## config.mk

```make
export PLATFORM = ihp-sg13g2
export DESIGN_NAME = control_unit_pipe_flat
export DESIGN_NICKNAME = d
export VERILOG_FILES = /design/src/rtl/control_unit_pipe_if.sv /design/src/rtl/control_unit_pipe.sv /design/src/flat_wrapper.sv
export SDC_FILE = /design/constraint.sdc
export NUM_CORES = 1
export LEC_CHECK = 0
export BUFFER_PORTS_ARGS = -buffer_cell sg13g2_buf_4
export CORE_UTILIZATION = 48
export DETAILED_ROUTE_END_ITERATION = 6
export PLACE_DENSITY_LB_ADDON = 0.25
export SLEW_MARGIN = 20
export SYNTH_ARGS = -nofsm -noshare
export SYNTH_HDL_FRONTEND = slang
export SYNTH_SLANG_ARGS = --single-unit
```

## constraint.sdc

```tcl
create_clock -name clk -period 1.3 [get_ports clk]
set_input_delay 0.26 -clock clk [delete_from_list [all_inputs] [get_ports clk]]
set_output_delay 0.26 -clock clk [all_outputs]
set_load 0.005 [all_outputs]
```

## src/rtl/control_unit_pipe_if.sv

```systemverilog
// control_unit_pipe_if: ID-stage inputs and ID/EX control outputs of control_unit_pipe.
// illegal_op exists only when CU_ILLEGAL_TRAP_EN is defined.
interface control_unit_pipe_if;
  logic        id_valid;
  logic [5:0]  op_code;
  logic [5:0]  funct;
  logic        eq_ne;
  logic        ex_stall;
  logic        id_stall;
  logic        flush_if;
  logic [1:0]  pc_source;
  logic [17:0] ex_ctrl;
  logic        ex_valid;
  logic        mult_busy;
`ifdef CU_ILLEGAL_TRAP_EN
  logic        illegal_op;
`endif
  modport master (
    output id_valid, op_code, funct, eq_ne, ex_stall,
`ifdef CU_ILLEGAL_TRAP_EN
    input  illegal_op,
`endif
    input  id_stall, flush_if, pc_source, ex_ctrl, ex_valid, mult_busy
  );
  modport slave (
    input  id_valid, op_code, funct, eq_ne, ex_stall,
`ifdef CU_ILLEGAL_TRAP_EN
    output illegal_op,
`endif
    output id_stall, flush_if, pc_source, ex_ctrl, ex_valid, mult_busy
  );
endinterface

```

## src/rtl/control_unit_pipe.sv

```systemverilog
// control_unit_pipe: pipelined MIPS control decoder with mult interlock, ID/EX hold and IF flush.
// Define CU_ILLEGAL_TRAP_EN to add the registered illegal_op trap output.
module control_unit_pipe #(
  parameter int MULT_LATENCY      = 4,
  parameter int BRANCH_DELAY_SLOT = 0
) (
  input logic clk,
  input logic reset,
  control_unit_pipe_if.slave cu
);
  logic [17:0] base, word;
  logic        legal, nop, is_mul, is_mf, is_beq, is_bne, is_j;
  logic        hazard, taken, accept;
  logic [5:0]  cnt;
  always_comb begin
    base   = '0;
    legal  = 1'b1;
    nop    = 1'b0;
    is_mul = 1'b0;
    is_mf  = 1'b0;
    is_beq = 1'b0;
    is_bne = 1'b0;
    is_j   = 1'b0;
    case (cu.op_code)
      6'b000000:
        case (cu.funct)
          6'b100000: base = 18'h32001;
          6'b100010: base = 18'h32801;
          6'b100100: base = 18'h30001;
          6'b100101: base = 18'h30801;
          6'b101010: base = 18'h33801;
          6'b011000: begin base = 18'h00030; is_mul = 1'b1; end
          6'b011001: begin base = 18'h00020; is_mul = 1'b1; end
          6'b010000: begin base = 18'h30040; is_mf = 1'b1; end
          6'b010010: begin base = 18'h30080; is_mf = 1'b1; end
          6'b000000: nop = 1'b1;
          default:   legal = 1'b0;
        endcase
      6'b001000: base = 18'h2A100;
      6'b001100: base = 18'h28000;
      6'b001101: base = 18'h28800;
      6'b100011: base = 18'h2A101;
      6'b101011: base = 18'h0A500;
      6'b000100: begin base = 18'h02800; is_beq = 1'b1; end
      6'b000101: begin base = 18'h02800; is_bne = 1'b1; end
      6'b000010: begin base = 18'h00004; is_j = 1'b1; end
      default:   legal = 1'b0;
    endcase
  end
  assign hazard       = cu.id_valid & (cnt != '0) & (is_mul | is_mf);
  assign cu.id_stall  = cu.ex_stall | hazard;
  assign taken        = cu.id_valid & ~cu.id_stall & (is_j | (is_beq & cu.eq_ne) | (is_bne & ~cu.eq_ne));
  assign cu.pc_source = ~taken ? 2'b00 : is_j ? 2'b10 : 2'b01;
  assign cu.flush_if  = taken & (BRANCH_DELAY_SLOT == 0);
  assign accept       = cu.id_valid & ~cu.id_stall & legal & ~nop;
  // Taken conditional branches additionally carry output_branch and pc_source=01 into EX.
  assign word         = base | ((taken & ~is_j) ? 18'h0000A : 18'h00000);
  assign cu.mult_busy = cnt != '0;
  always_ff @(posedge clk) begin
    if (reset) begin
      cu.ex_ctrl  <= '0;
      cu.ex_valid <= 1'b0;
    end else if (!cu.ex_stall) begin
      cu.ex_ctrl  <= accept ? word : '0;
      cu.ex_valid <= accept;
    end
  end
  always_ff @(posedge clk) begin
    if (reset) cnt <= '0;
    else if (accept && is_mul) cnt <= 6'(MULT_LATENCY);
    else if (cnt != '0) cnt <= cnt - 6'd1;
  end
`ifdef CU_ILLEGAL_TRAP_EN
  always_ff @(posedge clk) begin
    if (reset) cu.illegal_op <= 1'b0;
    else cu.illegal_op <= cu.id_valid & ~cu.id_stall & ~legal;
  end
`endif
endmodule

```

## src/flat_wrapper.sv

```systemverilog
// flat-port wrapper written by rule: the top's interface ports become plain ports
module control_unit_pipe_flat 
#(
  parameter int MULT_LATENCY      = 4,
  parameter int BRANCH_DELAY_SLOT = 0
)
  (clk, reset, cu_id_valid, cu_op_code, cu_funct, cu_eq_ne, cu_ex_stall, cu_id_stall, cu_flush_if, cu_pc_source, cu_ex_ctrl, cu_ex_valid, cu_mult_busy);
  control_unit_pipe_if cu_i ();
  input logic clk;
  input logic reset;
  input wire logic [$bits(cu_i.id_valid)-1:0] cu_id_valid;
  input wire logic [$bits(cu_i.op_code)-1:0] cu_op_code;
  input wire logic [$bits(cu_i.funct)-1:0] cu_funct;
  input wire logic [$bits(cu_i.eq_ne)-1:0] cu_eq_ne;
  input wire logic [$bits(cu_i.ex_stall)-1:0] cu_ex_stall;
  output wire logic [$bits(cu_i.id_stall)-1:0] cu_id_stall;
  output wire logic [$bits(cu_i.flush_if)-1:0] cu_flush_if;
  output wire logic [$bits(cu_i.pc_source)-1:0] cu_pc_source;
  output wire logic [$bits(cu_i.ex_ctrl)-1:0] cu_ex_ctrl;
  output wire logic [$bits(cu_i.ex_valid)-1:0] cu_ex_valid;
  output wire logic [$bits(cu_i.mult_busy)-1:0] cu_mult_busy;
  assign cu_i.id_valid = cu_id_valid;
  assign cu_i.op_code = cu_op_code;
  assign cu_i.funct = cu_funct;
  assign cu_i.eq_ne = cu_eq_ne;
  assign cu_i.ex_stall = cu_ex_stall;
  assign cu_id_stall = cu_i.id_stall;
  assign cu_flush_if = cu_i.flush_if;
  assign cu_pc_source = cu_i.pc_source;
  assign cu_ex_ctrl = cu_i.ex_ctrl;
  assign cu_ex_valid = cu_i.ex_valid;
  assign cu_mult_busy = cu_i.mult_busy;
  control_unit_pipe #(.MULT_LATENCY(MULT_LATENCY), .BRANCH_DELAY_SLOT(BRANCH_DELAY_SLOT)) u_core (.clk(clk), .reset(reset), .cu(cu_i));
endmodule
```

# [After elaboration in Yosys (flattened, before gate mapping)]
# Index checks and enable logic that the tools add are counted.
[word_totals] register_bits=25 input_bits=17 out_inout_bits=24 word_cells=70
[op_classes] addsub=1 eq_ne=17 muxes=19 bitwise_logic=18 n_reduce_logical=11
[ops] operator="$pmux W18 S9" n=1
[ops] operator="$pmux W18 S8" n=1
[ops] operator="$eq A6 B6 Y1 const B" n=7
[ops] operator="$eq A6 B5 Y1 const B" n=4
[ops] operator="$eq A6 B4 Y1 const B" n=3
[ops] operator="$mux W18" n=1
[ops] operator="$or A18 B18 Y18" n=1
[ops] operator="$eq A6 B3 Y1 const B" n=2
[ops] operator="$logic_not A6 Y1" n=2
[ops] operator="$mux W1" n=10
[ops] operator="$reduce_or A10 Y1" n=1
[ops] operator="$and A1 B1 Y1" n=9
[ops] operator="$reduce_or A2 Y1" n=4
[ops] operator="$reduce_or A8 Y1" n=1
[ops] operator="$eq A6 B2 Y1 const B" n=1
[ops] operator="$mux W3" n=2
[ops] operator="$reduce_bool A6 Y1" n=1
[ops] operator="$sub A6 B1 Y6 const B" n=1
[ops] operator="$mux W2" n=2
[ops] operator="$mux W4" n=1
[ops] operator="$not A1 Y1" n=4
[ops] operator="$or A1 B1 Y1" n=4
[ops] operator="$pmux W1 S2" n=1
[ops] operator="$reduce_bool A2 Y1" n=1
[ops] operator="$logic_and A1 B1 Y1" n=1

# [Logic depth before layout (Yosys ltp)]
# Gate-level depths: netlist of run 1.
[depth] ltp_word=14 ltp_mapped=7 mapped_depth_nobuf=5

# [Least setup slack after synthesis of run 1]
# No wires, ideal clock.
[synth_path] path_kind="input -> output" from="input port cu_op_code[2]" to="output port cu_pc_source[1]" arrival_time_ps=1109 t_required_ps=1040 slack_ps=-69 path_stages=7 n_path_buf=2 path_cell_list="buf_1 -> nor3_1 -> and2_1 -> buf_1 -> nor2_1 -> nor2_2 -> nor2_1"
[synth_via] elab_chain_cells=9 elab_cells_between_ends=21 classes_between="eq/ne: 3; mux: 7; bitwise: 10; reduce/logical: 1"
[synth_lines] element="start: declaration" line="flat_wrapper.sv:12" text="input wire logic [$bits(cu_i.op_code)-1:0] cu_op_code;"
[synth_lines] element="$logic_not A6 Y1" line="control_unit_pipe.sv:24" text="case (cu.op_code)"
[synth_lines] element="$mux W1" line="control_unit_pipe.sv:24"
[synth_lines] element="$or A1 B1 Y1" line="control_unit_pipe.sv:50" text="assign hazard = cu.id_valid & (cnt != '0) & (is_mul | is_mf);"
[synth_lines] element="$and A1 B1 Y1" line="control_unit_pipe.sv:50"
[synth_lines] element="$or A1 B1 Y1" line="control_unit_pipe.sv:51" text="assign cu.id_stall = cu.ex_stall | hazard;"
[synth_lines] element="$not A1 Y1" line="control_unit_pipe.sv:52" text="assign taken = cu.id_valid & ~cu.id_stall & (is_j | (is_beq & cu.eq_ne) | (is_bne & ~cu.eq_ne));"
[synth_lines] element="$and A1 B1 Y1 (2 in series)" line="control_unit_pipe.sv:52"
[synth_lines] element="$mux W2 (*)" line="control_unit_pipe.sv:53" text="assign cu.pc_source = ~taken ? 2'b00 : is_j ? 2'b10 : 2'b01;"
[synth_lines] element="end: declaration" line="flat_wrapper.sv:18" text="output wire logic [$bits(cu_i.pc_source)-1:0] cu_pc_source;"
# Mark *: on every way between the ends. The rest lies on a longest branch, timed or not.

# [Worst setup path after layout of run 1]
[layout_path] from="register u_core.cnt[5]" to="output port cu_pc_source[1]"
[layout_via] elab_chain_cells=8
[layout_lines] element="start: declaration" line="control_unit_pipe.sv:14" text="logic [5:0] cnt;"
[layout_lines] element="start signal: assignment" line="control_unit_pipe.sv:70" text="else if (accept && is_mul) cnt <= 6'(MULT_LATENCY);"
[layout_lines] element="start signal: assignment" line="control_unit_pipe.sv:71" text="else if (cnt != '0) cnt <= cnt - 6'd1;"
[layout_lines] element="$reduce_bool A6 Y1" line="control_unit_pipe.sv:50"
[layout_lines] element="$and A1 B1 Y1 (2 in series)" line="control_unit_pipe.sv:50"
[layout_lines] element="$or A1 B1 Y1" line="control_unit_pipe.sv:51"
[layout_lines] element="$not A1 Y1" line="control_unit_pipe.sv:52"
[layout_lines] element="$and A1 B1 Y1 (2 in series)" line="control_unit_pipe.sv:52"
[layout_lines] element="$mux W2" line="control_unit_pipe.sv:53"
# No other way between the ends.

==> summary.md, run 1 <==
| Metric | Value |
|---|---|
| I/O pin total | 41 |
| Worst path bufs/invs | 1 |
| Synth warn | 1 |
| Achievable Freq | ~0.69 GHz |
| Largest family of logic cells by synthesized area | simple AND/OR/NAND/NOR gates |
| Vias post-DR | ~1500 |
| Post-DR vias/cell | 5.67 |
| Starting Density | 51.6% |
| # diodes | 0 |
| CP peak stage delay | 0.24 ns |
| Fraction of layout cells with a size suffix above 1 | 22.1% |
| Worst reg2reg endpoint | u_core.cu.ex_ctrl[13]$_SDFFE_PP0N_ |
| Clock latency on the worst-skew pair | about 0.19 ns |
| Max FO, Critical Path | 3 |
| Syn Inst Count | 177 |
| I/O Buffers | 38 |
| Die Ht | between 100 and 150 um |
| WL per Instance | roughly 22 um |
| DRT Wirelength | between 5 and 6 mm |
| Die area | approximately 12000 um^2 |
| Failing checks | setup timing |
| Complex-gate fraction of the synthesized area | 14.5% |
| Seq/Total Area, Yosys | roughly 43% |
| DR iter-0 viols | 105 |
| Pleak | between 100 and 150 nW |
| Syn Std Cell Area | 2530 um^2 |
| Core Rows | 18 |
| CP max-delay cell | a221oi_1 |
| Peak VDD IR | roughly 7000 uV |
| Tmin final | roughly 1.5 ns |
| R2R setup slack | -0.03 ns |
| Area growth syn-to-layout | 41.4% |
| N_taps | 0 |
| Max-Cap Viols | 0 |
| DPL Wire Length | 4.76 mm |
| XOR/XNOR share of the synthesized area | 1.72% |
| Pwr/cell area | 462 nW/um^2 |
| Reg2reg start | u_core.cnt[5]$_SDFFE_PP0P_ |
| Post-synthesis register bit count | 22 |
| Main synth FF type | dfrbpq_1 |
| DRC viols | 0 |
| Max-Slew Margin vs Limit | 91.4% |
| Core region area | 4900 um^2 |
| Clk sink count | 22 |
| Worst hold path endpoint | u_core.cu.ex_ctrl[17]$_SDFFE_PP0N_ |
| Root buf cell | buf_4 |
| Worst R2R Path Depth | 7 |
| Unrepaired setup endpoints after global routing | yes |
| Filler cells | 231 |
| Clock slew at reported path FFs | ~0.050 ns |
| Simple-gate portion of the synthesized area | around a third |
| Area of the multi-input gates | ~1400 um^2 |
| Tot Pwr | about 1.7 mW |
| DRT Pass-1 Iters | 4 |
| Clock Skew | 0.00691 ns |
| Final slew viol count | 0 |
| Final setup viols | 7 |
| Final Core Density | 73.0% |
| Critical path arrival | roughly 1.2 ns |
| Fin. Hold Viols | 0 |
| Fin nets | 283 |
| Initial antenna violation count | 0 |
| Global-route wire length before repair | approximately 9.4 mm |
| Worst hold slack | between 0.2 and 0.25 ns |
| Hold-fix buffers at CTS | 0 |
| HP Class | in -> reg |
| GP Congestion | 0.491 |
| Max-fanout violation count | 0 |
| Setup slack after placement | -0.0671 ns |
| All-layer global routing usage | roughly 7.5% |
| CTS buffer count | 5 |
| Post-route clock period utilization | 112% |
| Synthesized area per cell | 14.3 um^2 |
| Outcome | complete, but fails checks |
| Gr ovfl total | 0 |
| Setup WS post-layout | -0.154 ns |
| Distinct cells, synth | 29 |
| Sequential cell area | roughly 1100 um^2 |
| Chip width | 108 um |
| Crit start category | register |
| CTS H-tree lvls | 2 |
| Setup TNS | -0.611 ns |
| Post-synthesis mux area share | less than 1% |
| Vias in the first global route | 1554 |
| Worst Min Path Start | reset |
| Critical path, cell by cell | nor4_2 -> a221oi_1 -> a221oi_1 -> nor2_2 -> nor2_2 -> buf_8 |
| CP delay by family, top | compound AO/OA/AOI/OAI gates |
| Largest net degree at the start of global routing | 9 |
| Tightest Pin Transition | 0.216 ns |
| Worst path required time | 1.04 ns |
| Critical path class | reg -> out |
| CP Launch Point | u_core.cnt[5]$_SDFFE_PP0P_ |
| TritonCTS clock tree | built |
| CTS Buffer Depth | 2 |
| CP endpoint kind | output pin |
| Hold depth | 2 |
| Antenna Nets Post-Route | 0 |
## synth_stat cells, types with 5 or more instances
cell      count  area, um^2
and2_1        5        45.4
or2_1         7        63.5
o21ai_1      18         163
nor2b_1       6        54.4
nor3_1        9        81.6
nor2_1       13        94.3
inv_1         8        43.5
dfrbpq_1     22        1080
nand3_1      10        90.7
nand2b_1      7        63.5
a221oi_1      6        87.1
a21oi_1       9        81.6
buf_1        10        72.6
nand2_1      15         109
nand3b_1      9         114
## cells in the final DEF, fill, tap and decap left out, types with 9 or more instances in the layout
cell and count:
nand3_1 10, tiehi 22, dfrbpq_1 17, o21ai_1 18, nand2_1 15, nand3b_1 9
inv_1 10, buf_1 30, nor2_1 11, buf_4 42
## through the flow
| stage | instances | area (um^2) |
|---|---|---|
| 2_1_floorplan | 199 | 2710 |
| 3_3_place_gp | 251 | 3390 |
| 3_5_place_dp | 251 | 3390 |
| 4_1_cts | 266 | 3550 |
| 5_1_grt | 267 | 3580 |
| 6_report | 267 | 3580 |
## what timing repair did
action | CTS | global route
endpoints found under the setup margin | 4 | 17
gates resized for setup | 7 | 6
pin swaps | 8 | 12
setup buffers | 7 | 6
## sequential cells by signal (all words and copies together) (netlist names)
register	cells
u_core.cu.ex_ctrl	15
u_core.cu.ex_valid	1
u_core.cnt	6
## worst max path at each step
stage,slack (ns),end,cells after the start
detailed placement,-0.07,u_core.cnt[5]$_SDFFE_PP0P_,7
floorplan,0.002,cu_pc_source[1],5
global placement,0.02,u_core.cu.ex_ctrl[4]$_SDFFE_PP0N_,7
finish,-0.15,cu_pc_source[1],6
global route,-0.24,cu_pc_source[0],7
CTS,-0.15,cu_pc_source[1],6
## routing by layer
layer   share of wire (%)  up-vias  wire length, um  GRT usage (%)
Metal1                  -      798                -              -
Metal2                 50      657             2920           19.0
Metal3                 44       58             2570           11.7
Metal4                6.1        0              355          0.298
Metal5                  0        -                0              0
## cell families (layout without fill, tap and decap cells)
| group | Yosys count | in the layout |
|---|---|---|
| AND/OR/NAND/NOR | 95 | 95 |
| other | 2 | 24 |
| flip-flops | 22 | 22 |
| XOR/XNOR | 3 | 3 |
| multiplexers | 1 | 1 |
| AO/OA/AOI/OAI | 36 | 36 |
| buffers and inverters | 18 | 86 |
## where the power goes
part,internal (mW),switching [mW]
combinational,0.170,0.186
clock,0.155,0.150
sequential,0.973,0.0167
total,1.30,0.352
## final cells by class
class,count,share of cell area [%]
multi-input combinational,135,37.8
sequential,22,30.4
timing repair buffer,70,23.1
tie,24,4.87
clock buffer,6,2.23
inverter,8,1.22
clock inverter,2,0.304
No activity file was read; power rests on OpenSTA's default activity.
==> run 2, diff against run 1 <==
--- a/config.mk
+++ b/config.mk
@@ -6,7 +6,9 @@
 export NUM_CORES = 1
 export LEC_CHECK = 0
 export BUFFER_PORTS_ARGS = -buffer_cell sg13g2_buf_4
-export CORE_UTILIZATION = 48
+export CELL_PAD_IN_SITES_DETAIL_PLACEMENT = 0
+export CELL_PAD_IN_SITES_GLOBAL_PLACEMENT = 1
+export CORE_UTILIZATION = 37
 export DETAILED_ROUTE_END_ITERATION = 6
 export PLACE_DENSITY_LB_ADDON = 0.25
 export SLEW_MARGIN = 20
==> summary.md, run 2 (synthesis results as in run 1) <==
| Metric | Value |
|---|---|
| Critical path class | reg -> out |
| Clock latency on the worst-skew pair | between 0.15 and 0.2 ns |
| Antenna Nets Post-Route | 0 |
| All-layer global routing usage | 6.45% |
| Final setup viols | 5 |
| Most frequent cells in the layout | 44 x buf_4, 32 x buf_1, 22 x tiehi |
| Clk sink count | 22 |
| Worst path required time | around 1.0 ns |
| Max-Cap Viols | 0 |
| Root buf cell | buf_4 |
| Chip width | about 120 um |
| DPL Wire Length | 4.98 mm |
| Fin. Hold Viols | 0 |
| Most common cell after layout, fill and taps aside | buf_4 |
| Post-route clock period utilization | 113% |
| Max-fanout violation count | 0 |
| Max FO, Critical Path | 3 |
| # diodes | 0 |
| Largest net degree at the start of global routing | 9 |
| Die area | about 14000 um^2 |
| DR iter-0 viols | 74 |
| CTS buffer count | 5 |
| Gr ovfl total | 0 |
| Core region area | roughly 6500 um^2 |
| Achievable Freq | 0.681 GHz |
| CTS Buffer Depth | 2 |
| Failing checks | setup timing |
| Outcome | complete, but fails checks |
| N_taps | 0 |
| Reg with most FFs | u_core.cu.ex_ctrl |
| CP max-delay cell | a221oi_1 |
| Core Rows | 21 |
| Number of flip-flops in the largest register | 15 |
| Top Registers | u_core.cu.ex_ctrl (15), u_core.cnt (6), u_core.cu.ex_valid (1) |
| Metal4 wire length | between 90 and 100 um |
| I/O Buffers | 38 |
| GP Congestion | roughly 0.50 |
| CTS H-tree lvls | 2 |
| Fraction of layout cells with a size suffix above 1 | between 20% and 30% |
| Unrepaired setup endpoints after global routing | yes |
| CP peak stage delay | 0.25 ns |
| Critical path, cell by cell | nor4_2 -> a221oi_1 -> a221oi_1 -> nor2_2 -> nor2_2 -> buf_4 |
| Fin nets | between 200 and 300 |
| Clock Skew | 0.00314 ns |
| TritonCTS clock tree | built |
| Peak VDD IR | 2800 uV |
| Critical path arrival | 1.21 ns |
| Final slew viol count | 0 |
| Worst hold slack | 0.273 ns |
| DRT Wirelength | 6.06 mm |
| Wl on Metal2 | 3.10 mm |
| Initial antenna violation count | 0 |
| HP Class | in -> reg |
| Area growth syn-to-layout | 40.4% |
| Crit start category | register |
| DRT Pass-1 Iters | 4 |
| Metal3 WL | 2.86 mm |
| Post-DR vias/cell | 5.65 |
| Tot Pwr | 1.65 mW |
| DP Area | 3410 um^2 |
| Starting Density | 38.8% |
| Post-Layout Inst Area | 3550 um^2 |
| Global-route wire length before repair | 9.91 mm |
| Max-Slew Margin vs Limit | about nine tenths |
| WL per Instance | between 20 and 25 um |
| CP endpoint kind | output pin |
| Clock slew at reported path FFs | roughly 0.05 ns |
| I/O pin total | 41 |
| Setup WS post-layout | -0.169 ns |
| Hold-fix buffers at CTS | 0 |
| Vias in the first global route | 1610 |
| Tmin final | roughly 1.5 ns |
| DRC viols | 0 |
| Pwr/cell area | 465 nW/um^2 |
| Die Ht | 118 um |
| Pleak | 202 nW |
| Tightest Pin Transition | ~0.22 ns |
| Vias post-DR | approximately 1500 |
run 2: where the power goes:
group | switching (mW) | internal, mW
sequential | 0.0165 | 0.971
combinational | 0.186 | 0.167
clock | 0.154 | 0.155
total | 0.357 | 1.29
run 2: stage by stage:
step / TNS (ns) / setup WS [ns] / instances / utilization (%)
2_1_floorplan: 0 / 0.00197 / 199 / -
3_3_place_gp: -0.00933 / -0.00933 / 256 / 52.3
3_5_place_dp: -0.0997 / -0.0285 / 256 / 52.3
4_1_cts: -0.542 / -0.165 / 267 / 54.1
5_1_grt: -1.29 / -0.263 / 269 / 54.5
6_report: -0.557 / -0.169 / 269 / 54.5
run 2: path summary, 6_finish.rpt:
kind / endpoint / from / slack, ns / cells after the start
max: cu_pc_source[1] / u_core.cnt[4]$_SDFFE_PP0P_ / -0.17 / 6
min: u_core.cu.ex_ctrl[3]$_SDFFE_PP0N_ / cu_ex_stall / 0.27 / 3
max reg2reg: u_core.cu.ex_ctrl[3]$_SDFFE_PP0N_ / u_core.cnt[4]$_SDFFE_PP0P_ / -0.01 / 10
min reg2reg: u_core.cnt[5]$_SDFFE_PP0P_ / u_core.cnt[5]$_SDFFE_PP0P_ / 0.30 / 2
run 2: final cells by class:
cell class / count / area [um^2]
Clock buffer: 6 / 79.8
Clock inverter: 2 / 10.9
Fill cell: 388 / 2960
Inverter: 8 / 43.5
Multi-Input combinational cell: 135 / 1350
Sequential cell: 22 / 1090
Tie cell: 24 / 174
Timing Repair Buffer: 72 / 809
run 2: critical path: cells and delay by family, from the launching register on:
kind	cells	cell delay (ns)
AOI/OAI and AO/OA	2	0.40
buffers and inverters	1	0.10
DFF	1	0.20
and+or+nand+nor	3	0.32
run 2: repair_timing:
item,in CTS,in global routing
pin swaps,4,6
setup buffers,3,2
endpoints found under the setup margin,4,13
cloned,0,0
gates resized for setup,3,3
run 2: routing by layer:
layer	track usage (%)	part of all wire, %	vias to the layer above
Metal5	0	0	-
Metal4	0.0689	1.6	0
Metal3	10.6	47	22
Metal2	15.8	51	700
Metal1	-	-	797
==> run 3, diff against run 2 <==
--- a/config.mk
+++ b/config.mk
@@ -6,12 +6,11 @@
 export NUM_CORES = 1
 export LEC_CHECK = 0
 export BUFFER_PORTS_ARGS = -buffer_cell sg13g2_buf_4
-export CELL_PAD_IN_SITES_DETAIL_PLACEMENT = 0
+export CELL_PAD_IN_SITES_DETAIL_PLACEMENT = 1
 export CELL_PAD_IN_SITES_GLOBAL_PLACEMENT = 1
 export CORE_UTILIZATION = 37
 export DETAILED_ROUTE_END_ITERATION = 6
-export PLACE_DENSITY_LB_ADDON = 0.25
-export SLEW_MARGIN = 20
+export PLACE_DENSITY_LB_ADDON = 0.1
 export SYNTH_ARGS = -nofsm -noshare
 export SYNTH_HDL_FRONTEND = slang
 export SYNTH_SLANG_ARGS = --single-unit
==> summary.md, run 3 (synthesis results as in run 1) <==
| Metric | Value |
|---|---|
| Clock Skew | 0.00607 ns |
| CP max-delay cell | a221oi_1 |
| Achievable Freq | 0.680 GHz |
| Number of flip-flops in the largest register | 15 |
| Core region area | 6520 um^2 |
| N_taps | 0 |
| Clock share of power | between 10% and 20% |
| Top Registers | u_core.cu.ex_ctrl (15), u_core.cnt (6), u_core.cu.ex_valid (1) |
| Outcome | complete, but fails checks |
| Hold depth | 2 |
| Critical path, cell by cell | nor4_2 -> a221oi_1 -> a221oi_1 -> nor2_2 -> nor2_2 -> buf_4 |
| Die area | between 10000 and 15000 um^2 |
| Area growth syn-to-layout | 40.9% |
| DRT Wirelength | ~6.2 mm |
| Starting Density | 38.8% |
| Sw Share | 21.7% |
| CP peak stage delay | approximately 0.26 ns |
| CTS H-tree lvls | 2 |
| # diodes | 0 |
| Internal | 1.29 mW |
| DRC viols | 0 |
| Metal3 WL | 2.82 mm |
| Final setup viols | 6 |
| Fraction of layout cells with a size suffix above 1 | between 20 and 25% |
| Crit start category | register |
| Unrepaired setup endpoints after global routing | yes |
| Clock slew at reported path FFs | ~0.04 ns |
| Pleak | about 180 nW |
| Metal4 wire length | 117 um |
| I/O pin total | 41 |
| Final Core Density | 54.7% |
| Clock latency on the worst-skew pair | about 0.19 ns |
| Initial antenna violation count | 0 |
| Worst R2R Path Depth | 7 |
| Critical path arrival | 1.21 ns |
| CTS buffer count | 5 |
| Post-DR vias/cell | roughly 5.6 |
| Vias in the first global route | between 1500 and 2000 |
| Peak VDD IR | 5690 uV |
| CP endpoint kind | output pin |
| Worst path bufs/invs | 1 |
| Post-route clock period utilization | 113% |
| WL per Instance | 23.1 um |
| Antenna Nets Post-Route | 0 |
| Pwr/cell area | 463 nW/um^2 |
| TritonCTS clock tree | built |
| Wl on Metal2 | 3.25 mm |
| Max-Slew Margin vs Limit | 90.4% |
| Global-route wire length before repair | 9.93 mm |
| Fin nets | 285 |
| DR iter-0 viols | just over 100 |
| Gate power share | 21.6% |
| Vias post-DR | between 1000 and 1500 |
| Chip width | 118 um |
| Clk sink count | 22 |
| Failing checks | setup timing |
| NetSw | 0.358 mW |
| Final slew viol count | 0 |
| Setup TNS | -0.459 ns |
| Fin. Hold Viols | 0 |
| Worst path required time | 1.04 ns |
| Max FO, Critical Path | 2 |
| Root buf cell | buf_4 |
| Reg with most FFs | u_core.cu.ex_ctrl |
| Most common cell after layout, fill and taps aside | buf_4 |
| DRT Pass-1 Iters | 4 |
| DPL Wire Length | 5.20 mm |
| Critical path class | reg -> out |
| CP delay by family, top | compound AO/OA/AOI/OAI gates |
| Gr ovfl total | 0 |
| GP Congestion | about 0.5 |
| Setup WS post-layout | -0.170 ns |
| Tightest Pin Transition | between 0.2 and 0.25 ns |
| Tot Pwr | between 1.5 and 2 mW |
| HP Class | in -> reg |
| I/O Buffers | 38 |
| Largest net degree at the start of global routing | 9 |
| Hold-fix buffers at CTS | 0 |
| Max-fanout violation count | 0 |
| Die Ht | 118 um |
| Max-Cap Viols | 0 |
| WP depth | 6 |
| Most frequent cells in the layout | 43 x buf_4, 31 x buf_1, 22 x tiehi |
| Sequential Power Share | 60.1% |
| CTS Buffer Depth | 2 |
| Core Rows | 21 |
| All-layer global routing usage | 6.34% |
| Tmin final | 1.47 ns |
## run 3: final timing paths
check / start / end / slack, ns
worst max-delay path: u_core.cnt[4]$_SDFFE_PP0P_ / cu_pc_source[1] / -0.17
worst min-delay path: reset / u_core.cnt[2]$_SDFFE_PP0P_ / 0.23
worst max register to register: u_core.cnt[4]$_SDFFE_PP0P_ / u_core.cu.ex_ctrl[12]$_SDFFE_PP0N_ / -0.03
worst min register to register: u_core.cnt[5]$_SDFFE_PP0P_ / u_core.cnt[5]$_SDFFE_PP0P_ / 0.30
## run 3: layout make-up
class,count,area [um^2]
inverters,8,43.5
clock buffers,5,72.6
fillers,473,2950
flip-flops and latches,22,1090
clock inverters,2,10.9
tie cells,24,174
multi-input cells,135,1360
repair buffers,72,818
## run 3: layer usage
layer / GRT usage (%) / vias up / share of wire (%)
Metal5: 0 / - / 0
Metal4: 0 / 0 / 1.9
Metal3: 9.99 / 32 / 46
Metal2: 16.2 / 673 / 52
Metal1: - / 791 / -
## run 3: power groups by stage
stage / sequential, mW / clock [mW] / combinational [mW]
detailed placement: 1.00 / 0 / 0.334
CTS: 0.991 / 0.309 / 0.342
floorplan: 1.00 / 0 / 0.182
finish: 0.991 / 0.302 / 0.356
global route: 0.991 / 0.343 / 0.397
global placement: 0.997 / 0 / 0.321
## run 3: through the flow
step / instance area [um^2] / hold WS (ns) / cells / setup WS (ns)
detailed placement: 3400 / 0.293 / 253 / -0.0299
floorplan: 2710 / 0.273 / 199 / 0.00197
finish: 3560 / 0.233 / 268 / -0.170
CTS: 3520 / 0.225 / 264 / -0.187
global route: 3560 / 0.223 / 268 / -0.246
global placement: 3400 / 0.285 / 253 / 0.00382
## run 3: timing repair
item,in CTS,in global routing
setup endpoints to repair,7,24
setup buffers,5,6
pin swaps,6,12
resized for setup,5,4
